`src/rtl/alu_vec_if.sv`:
```
// Handshake and ALU-facing bus bundle for alu_vec_sequencer.
// Vectors are packed as [lane][bit] so that lane slicing matches the ALU.
interface alu_vec_if #(
  parameter int WIDTH = 4,
  parameter int n_alu = 4,
  parameter int SEL_W = 3
);
  logic                         cmd_valid, cmd_ready;
  logic [n_alu-1:0][WIDTH-1:0]  cmd_a, cmd_b;
  logic [SEL_W-1:0]             cmd_sel;

  logic [n_alu-1:0][WIDTH-1:0]  alu_a, alu_b, alu_out;
  logic [SEL_W-1:0]             alu_sel;
  logic [n_alu-1:0]             alu_carry, alu_gt, alu_eq, alu_lt;

  logic                         rsp_valid, rsp_ready, rsp_err;
  logic [n_alu-1:0][WIDTH-1:0]  rsp_data;
  logic [n_alu-1:0]             rsp_carry, rsp_gt, rsp_eq, rsp_lt;

  modport master (
    input  cmd_valid, cmd_a, cmd_b, cmd_sel,
           alu_out, alu_carry, alu_gt, alu_eq, alu_lt, rsp_ready,
    output cmd_ready, alu_a, alu_b, alu_sel,
           rsp_valid, rsp_data, rsp_carry, rsp_gt, rsp_eq, rsp_lt, rsp_err
  );

  modport slave (
    output cmd_valid, cmd_a, cmd_b, cmd_sel,
           alu_out, alu_carry, alu_gt, alu_eq, alu_lt, rsp_ready,
    input  cmd_ready, alu_a, alu_b, alu_sel,
           rsp_valid, rsp_data, rsp_carry, rsp_gt, rsp_eq, rsp_lt, rsp_err
  );
endinterface

```
`src/rtl/alu_vec_sequencer.sv`:
```
// Single-outstanding command sequencer for the vectorial ALU: accept, wait
// ALU_LAT cycles, capture result and flags, hand back on the response port.
module alu_vec_sequencer #(
  parameter int WIDTH   = 4,
  parameter int n_alu   = 4,
  parameter int SEL_W   = 3,
  parameter int ALU_LAT = 1,
  parameter int OPC_W   = 16
) (
  input  logic             clk,
  input  logic             rst,
  alu_vec_if.master        io,
  output logic [OPC_W-1:0] op_count
);
  typedef enum logic [1:0] {S_IDLE, S_WAIT, S_RESP} state_t;

  localparam logic [3:0] LAT = 4'(ALU_LAT);

  state_t           state, nxt;
  logic [3:0]       lat_cnt;
  logic [n_alu-1:0] lane_err;
  logic             accept, capture, retire;

  assign accept  = (state == S_IDLE) && io.cmd_valid && io.cmd_ready;
  assign capture = (state == S_WAIT) && (lat_cnt == 4'd0);
  assign retire  = (state == S_RESP) && io.rsp_ready;

  // Exactly one of gt/eq/lt must be set per lane; anything else is flagged.
  for (genvar g = 0; g < n_alu; g++) begin : g_lane
    assign lane_err[g] = ({1'b0, io.alu_gt[g]} + {1'b0, io.alu_eq[g]}
                        + {1'b0, io.alu_lt[g]}) != 2'd1;
  end

  always_ff @(posedge clk or negedge rst) begin
    if (!rst) state <= S_IDLE;
    else      state <= nxt;
  end

  always_comb begin
    nxt = state;
    case (state)
      S_IDLE:  if (accept)  nxt = S_WAIT;
      S_WAIT:  if (capture) nxt = S_RESP;
      S_RESP:  if (retire)  nxt = S_IDLE;
      default: nxt = S_IDLE;
    endcase
  end

  // Handshake outputs are registered from the next state so that cmd_ready
  // stays low through reset and rises one cycle after release.
  always_ff @(posedge clk or negedge rst) begin
    if (!rst) begin
      io.cmd_ready <= 1'b0;
      io.rsp_valid <= 1'b0;
      io.alu_a     <= '0;
      io.alu_b     <= '0;
      io.alu_sel   <= '0;
      io.rsp_data  <= '0;
      io.rsp_carry <= '0;
      io.rsp_gt    <= '0;
      io.rsp_eq    <= '0;
      io.rsp_lt    <= '0;
      io.rsp_err   <= 1'b0;
      lat_cnt      <= '0;
      op_count     <= '0;
    end else begin
      io.cmd_ready <= (nxt == S_IDLE);
      io.rsp_valid <= (nxt == S_RESP);
      if (accept) begin
        io.alu_a   <= io.cmd_a;
        io.alu_b   <= io.cmd_b;
        io.alu_sel <= io.cmd_sel;
        lat_cnt    <= LAT;
      end else if (state == S_WAIT && lat_cnt != 4'd0) begin
        lat_cnt <= lat_cnt - 4'd1;
      end
      if (capture) begin
        io.rsp_data  <= io.alu_out;
        io.rsp_carry <= io.alu_carry;
        io.rsp_gt    <= io.alu_gt;
        io.rsp_eq    <= io.alu_eq;
        io.rsp_lt    <= io.alu_lt;
        io.rsp_err   <= |lane_err;
      end
      if (retire) op_count <= op_count + 1'b1;
    end
  end
endmodule

```
`src/flat_wrapper.sv`:
```
// flat-port wrapper written by rule: the top's interface ports become plain ports
module alu_vec_sequencer_flat 
#(
  parameter int WIDTH   = 4,
  parameter int n_alu   = 4,
  parameter int SEL_W   = 3,
  parameter int ALU_LAT = 1,
  parameter int OPC_W   = 16
)
  (clk, rst, op_count, io_cmd_valid, io_cmd_a, io_cmd_b, io_cmd_sel, io_alu_out, io_alu_carry, io_alu_gt, io_alu_eq, io_alu_lt, io_rsp_ready, io_cmd_ready, io_alu_a, io_alu_b, io_alu_sel, io_rsp_valid, io_rsp_data, io_rsp_carry, io_rsp_gt, io_rsp_eq, io_rsp_lt, io_rsp_err);
  alu_vec_if #(.WIDTH(WIDTH), .n_alu(n_alu), .SEL_W(SEL_W)) io_i ();
  input  logic clk;
  input  logic rst;
  output logic [OPC_W-1:0] op_count;
  input wire logic [$bits(io_i.cmd_valid)-1:0] io_cmd_valid;
  input wire logic [$bits(io_i.cmd_a)-1:0] io_cmd_a;
  input wire logic [$bits(io_i.cmd_b)-1:0] io_cmd_b;
  input wire logic [$bits(io_i.cmd_sel)-1:0] io_cmd_sel;
  input wire logic [$bits(io_i.alu_out)-1:0] io_alu_out;
  input wire logic [$bits(io_i.alu_carry)-1:0] io_alu_carry;
  input wire logic [$bits(io_i.alu_gt)-1:0] io_alu_gt;
  input wire logic [$bits(io_i.alu_eq)-1:0] io_alu_eq;
  input wire logic [$bits(io_i.alu_lt)-1:0] io_alu_lt;
  input wire logic [$bits(io_i.rsp_ready)-1:0] io_rsp_ready;
  output wire logic [$bits(io_i.cmd_ready)-1:0] io_cmd_ready;
  output wire logic [$bits(io_i.alu_a)-1:0] io_alu_a;
  output wire logic [$bits(io_i.alu_b)-1:0] io_alu_b;
  output wire logic [$bits(io_i.alu_sel)-1:0] io_alu_sel;
  output wire logic [$bits(io_i.rsp_valid)-1:0] io_rsp_valid;
  output wire logic [$bits(io_i.rsp_data)-1:0] io_rsp_data;
  output wire logic [$bits(io_i.rsp_carry)-1:0] io_rsp_carry;
  output wire logic [$bits(io_i.rsp_gt)-1:0] io_rsp_gt;
  output wire logic [$bits(io_i.rsp_eq)-1:0] io_rsp_eq;
  output wire logic [$bits(io_i.rsp_lt)-1:0] io_rsp_lt;
  output wire logic [$bits(io_i.rsp_err)-1:0] io_rsp_err;
  assign io_i.cmd_valid = io_cmd_valid;
  assign io_i.cmd_a = io_cmd_a;
  assign io_i.cmd_b = io_cmd_b;
  assign io_i.cmd_sel = io_cmd_sel;
  assign io_i.alu_out = io_alu_out;
  assign io_i.alu_carry = io_alu_carry;
  assign io_i.alu_gt = io_alu_gt;
  assign io_i.alu_eq = io_alu_eq;
  assign io_i.alu_lt = io_alu_lt;
  assign io_i.rsp_ready = io_rsp_ready;
  assign io_cmd_ready = io_i.cmd_ready;
  assign io_alu_a = io_i.alu_a;
  assign io_alu_b = io_i.alu_b;
  assign io_alu_sel = io_i.alu_sel;
  assign io_rsp_valid = io_i.rsp_valid;
  assign io_rsp_data = io_i.rsp_data;
  assign io_rsp_carry = io_i.rsp_carry;
  assign io_rsp_gt = io_i.rsp_gt;
  assign io_rsp_eq = io_i.rsp_eq;
  assign io_rsp_lt = io_i.rsp_lt;
  assign io_rsp_err = io_i.rsp_err;
  alu_vec_sequencer #(.WIDTH(WIDTH), .n_alu(n_alu), .SEL_W(SEL_W), .ALU_LAT(ALU_LAT), .OPC_W(OPC_W)) u_core (.clk(clk), .rst(rst), .io(io_i), .op_count(op_count));
endmodule
```
`config.mk`:
```
export PLATFORM = asap7
export DESIGN_NAME = alu_vec_sequencer_flat
export DESIGN_NICKNAME = d
export VERILOG_FILES = /design/src/rtl/alu_vec_if.sv /design/src/rtl/alu_vec_sequencer.sv /design/src/flat_wrapper.sv
export SDC_FILE = /design/constraint.sdc
export NUM_CORES = 1
export LEC_CHECK = 0
export ABC_AREA = 1
export ABC_CLOCK_PERIOD_IN_PS = 680
export BUFFER_PORTS_ARGS = -buffer_cell BUFx3_ASAP7_75t_R
export CAP_MARGIN = 20
export CORE_UTILIZATION = 45
export CORNER = WC
export DETAILED_ROUTE_END_ITERATION = 8
export PLACE_DENSITY = 0.72
export SYNTH_ARGS = -nofsm -noshare
export SYNTH_HDL_FRONTEND = slang
export SYNTH_SLANG_ARGS = --single-unit
```
`constraint.sdc`:
```
# times in ps, capacitances in fF
create_clock -name clk -period 680 [get_ports clk]
set_input_delay 136 -clock clk [delete_from_list [all_inputs] [get_ports clk]]
set_output_delay 136 -clock clk [all_outputs]
set_load 2 [all_outputs]
```
After elaboration in Yosys (flattened, before gate mapping)
Cells that the tools add are included.

word-level totals
  register bits = 92
  input port bits = 71
  logic and storage cells = 57
  output and inout port bits = 86

operators by class
  multiplexer cells = 6
  reduce and logical (&&, ||, !) cells = 11
  add/subtract/negate cells = 10
  eq/ne operators = 7

operators with widths
  operator                 number
  $add A16 B1 Y16 const B  1
  $add A1 B1 Y2            4
  $add A2 B1 Y2            4
  $mux W4                  2
  $ne A2 B1 Y1 const B     4
  $mux W2                  3
  $pmux W2 S3              1
  $logic_and A1 B1 Y1      5
  $eq A2 B2 Y1 const B     2
  $logic_not A2 Y1         2
  $logic_not A4 Y1         1
  $reduce_bool A4 Y1       1
  $reduce_or A4 Y1         1
  $sub A4 B1 Y4 const B    1
  $eq A2 B1 Y1 const B     1
  $reduce_bool A2 Y1       1

Logic depth before layout (Yosys ltp)
  depth in word-level cells = 6
  depth in mapped cells = 8
  gate-level depth less buffers = 8

Least setup slack after synthesis
OpenSTA, ideal clock, no wires.

  path type = register -> register
  from = register u_core.lat_cnt[0]
  to = register u_core.io.rsp_carry[0] (netlist name)
  setup time = 34.0 ps
  data required time = 646.0 ps
  data arrival time = 348.6 ps
  buffers on the path = 3
  clock period less this slack = 382.6 ps
  cell stages (with the launch flop) = 9
  slack = 297.4 ps
  cells stage by stage = DFFASRHQNx1 NAND2x2 NOR2x2 NAND2x1 OR2x2 BUFx6f BUFx12f BUFx12f OA21x2

between the ends
  longest elaborated chain between the ends = 2

RTL lines
  what                      line                     RTL
  start: declaration        alu_vec_sequencer.sv:20  logic [3:0] lat_cnt;
  start signal: assignment  alu_vec_sequencer.sv:75  lat_cnt <= lat_cnt - 4'd1;
  $logic_not A4 Y1          alu_vec_sequencer.sv:25  assign capture = (state == S_WAIT) && (lat_cnt == 4'd0);
  $logic_and A1 B1 Y1       alu_vec_sequencer.sv:25

Every way passes these cells.
A chain may end at the register's enable or synchronous reset.

Worst setup path after layout
  from = register u_core.lat_cnt[0]
  to = register u_core.io.rsp_data[4] (netlist name)

between the ends
  longest elaborated chain between the ends = 2

RTL lines
  what                 line
  $logic_not A4 Y1     alu_vec_sequencer.sv:25
  $logic_and A1 B1 Y1  alu_vec_sequencer.sv:25

Every way passes these cells.

==> results by group <==
Status
  – Status: finished clean

Routing
  – Vias per cell: 5.58
  – DRT Pass-1 Iters: 4
  – Antenna Nets Post-Route: 0
  – Initial drt markers: 117
  – Average wire per standard cell: 1.53 um
  – Drt total wl: 1180 um
  – Residual DRC: 0
  – Vias: 4309

Power
  – Sw Pwr: 213 uW
  – Pwr dens: 7180 nW/um^2
  – Power after layout: 603 uW
  – Sw frac: 0.352
  – Clock Power Share: 0.130
  – Combinational share of power: 0.485
  – Static leakage: 0.822 uW
  – P_int: 390 uW
  – VDD IR max: 0.00232 V
  – Part of the power in registers: 0.385

Final layout
  – Fillers: 736
  – Post-layout net count: 753
  – ANT cells: 0
  – Synth-to-Final Area Change: 31.6%
  – Share of post-route cells with drive strength above 1: 0.348
  – Post-route cell area: 84.1 um^2

Placement
  – Placed inst area: 82.1 um^2
  – Final HPWL DP: 918 um
  – Port bufs: 156
  – GP Congestion: 0.538

Logic synthesis
  – Most used flip-flop cell after synthesis: DFFASRHQNx1
  – Syn Inst Count: 438
  – Distinct cell type count of the synthesized netlist: 30
  – Synth Register Bits: 91
  – Yosys top cell by area: DFFASRHQNx1
  – Yosys warns: 1
  – Yosys top cell area share: 0.540
  – Syn Area/Cell: 0.146 um^2
  – Top-count cell post-synth: INVx1
  – Post-synth top cells: INVx1 (101), DFFASRHQNx1 (91), NOR2x1 (63), AO21x1 (43), NAND2x1 (35)
  – Fraction of registers with async set/reset: 1.00
  – Area contributors post-synth: DFFASRHQNx1 (54%), NOR2x1 (8.6%), INVx1 (6.9%), AO21x1 (5.9%), NAND2x1 (4.8%)
  – Post-synthesis sequential area ratio: 0.540
  – Synth Cell Area: 63.9 um^2

GRT
  – Number of global-route vias before repair: 4199
  – First-pass GRT wire length: 1900 um
  – GRT Resource Usage Total: 0.0763
  – Largest net degree at the start of global routing: 74
  – Gr ovfl total: 0

Die
  – Die area: 194 um^2
  – Core Box Area: 138 um^2
  – # rows: 43
  – Initial Util: 0.463
  – Chip Width: 13.9 um
  – Die Span Y: 13.9 um
  – Ports: 157

STA
  – Setup TNS: 0 ps
  – Hold Fails Final Rpt: 0
  – Unrepaired setup endpoints after global routing: no
  – Clk_skew: 6.04 ps
  – Slew Viols, Final: 0
  – Slew @ Worst Pin: 238 ps
  – Fin crit period: 498 ps
  – # setup viols final: 0
  – Crit share post-route: 0.733
  – Slew Limit Headroom: 0.257
  – Highest clock rate: 2010 MHz

Clock network
  – H-tree depth: 3
  – Root buf cell: BUFx4
  – # hold bufs at CTS: 0
  – Clock-pin slew on the worst setup and hold paths: 38 ps
  – Post-CTS resize count: 0
  – Num CTS Buffers: 9
  – Clk sink count: 91
  – CTS tree: done
  – Worst-Skew Late Latency: 93 ps
  – CTS max path bufs: 2
  – Post-CTS setup buffers: 0

Critical path
  – Setup CP Type: reg -> reg
  – Reg2Reg Setup Slack: 182 ps
  – Worst setup EP type: flip-flop
  – WP data required: 745 ps
  – Maximum fanout along the worst path: 46
  – Startpoint class of the critical path: flip-flop
  – Worst reg2reg path depth: 6
  – Worst R2R Start: u_core.lat_cnt[0]$_DFFE_PN0P_
  – Reg2Reg Capture Point: u_core.io.rsp_data[4]$_DFFE_PN0P_
  – Arr. time, crit path: 563 ps

Min path
  – Hold Path Class: in -> reg
  – HP Start: io_cmd_sel[0]
  – Hold depth: 2
  – Hold endpoint: u_core.io.alu_sel[0]$_DFFE_PN0P_

Run
  – Max_cap viols: 0
worst max-delay path by stage:
| stage | startpoint | endpoint | slack [ps] | cells past startpoint |
|---|---|---|---|---|
| detailed placement | u_core.lat_cnt[0]$_DFFE_PN0P_ | u_core.io.rsp_err$_DFFE_PN0P_ | 181 | 7 |
| finish | u_core.lat_cnt[0]$_DFFE_PN0P_ | u_core.io.rsp_data[4]$_DFFE_PN0P_ | 182 | 6 |
| CTS | u_core.lat_cnt[0]$_DFFE_PN0P_ | u_core.io.rsp_err$_DFFE_PN0P_ | 177 | 7 |
| global route | u_core.lat_cnt[0]$_DFFE_PN0P_ | u_core.io.rsp_err$_DFFE_PN0P_ | 161 | 7 |
| global placement | u_core.lat_cnt[0]$_DFFE_PN0P_ | u_core.io.rsp_err$_DFFE_PN0P_ | 190 | 7 |
| floorplan | u_core.lat_cnt[0]$_DFFE_PN0P_ | u_core.io.rsp_carry[0]$_DFFE_PN0P_ | 297 | 8 |
through the flow:
stage / hold WS (ps) / util / instances / setup WS, ps
floorplan: 88.0 / - / 528 / 297
global placement: 92.9 / 0.596 / 757 / 190
detailed placement: 95.3 / 0.596 / 757 / 181
CTS: 62.1 / 0.610 / 772 / 177
global route: 57.2 / 0.610 / 772 / 161
finish: 66.1 / 0.610 / 772 / 182
registers in the layout, summed over array words and instances (netlist names):
| signal | cells |
|---|---|
| u_core.io.alu_sel | 3 |
| u_core.io.rsp_carry | 4 |
| u_core.io.cmd_ready | 1 |
| u_core.io.rsp_err | 1 |
| u_core.io.rsp_valid | 1 |
| u_core.lat_cnt | 4 |
| u_core.io.alu_b | 16 |
| u_core.io.rsp_data | 16 |
| u_core.io.rsp_gt | 4 |
| u_core.state | 1 |
| u_core.op_count | 16 |
| u_core.io.alu_a | 16 |
| u_core.io.rsp_lt | 4 |
| u_core.io.rsp_eq | 4 |
power by group through the flow:
stage,Sequential [uW],Combinational [uW],Clock [uW]
floorplan,231,210,0
global placement,235,291,0
detailed placement,236,295,0
CTS,233,296,80.1
global route,236,308,84.1
finish,232,293,78.7
worst max-delay path, stage by stage, from the launching register on:
cell         delay, ps
DFFASRHQNx1        120
NAND2x2             46
NOR2x2              26
NAND2x1             27
OR2x2               94
BUFx6f              88
OA21x2              53
cell families after synthesis:
kind of cell / Yosys count / synth area share
buffers and inverters: 120 / 0.107
AO/OA/AOI/OAI: 89 / 0.136
AND/OR/NAND/NOR: 125 / 0.186
flip-flops: 91 / 0.540
XOR/XNOR: 12 / 0.0301
other: 1 / 0.000685
layout make-up:
| class | instances | area [um^2] | area share |
|---|---|---|---|
| tap | 86 | 2.51 | 0.0298 |
| clock buffer | 15 | 1.92 | 0.0229 |
| tie | 91 | 3.98 | 0.0473 |
| timing repair buffer | 159 | 14.0 | 0.167 |
| multi-input combinational | 226 | 22.5 | 0.268 |
| inverter | 104 | 4.62 | 0.0550 |
| sequential | 91 | 34.5 | 0.410 |
per-layer routing:
metal | vias up | GRT usage | wire length (um)
M1 | 1693 | - | -
M6 | 0 | 0 | 0
M5 | 0 | 0.0548 | 119
M7 | - | 0 | 0
M2 | 2268 | 0.159 | 422
M4 | 107 | 0.0275 | 117
M3 | 241 | 0.139 | 525
cells in the final DEF, fill, tap and decap left out, drive strengths merged:
cell type	instances
BUF	174
INV	104
DFFASRHQN	91
TIEHI	91
NOR2	67
AO21	48
NAND2	40
OA21	28
XOR2	10
AOI21	7
AND2	6
AND3	5
OAI21	4
OR3	2
NOR3	2
XNOR2	2
NAND3	2
OR2	1
AO22	1
AOI22	1
(Power assumes the default switching activity.)
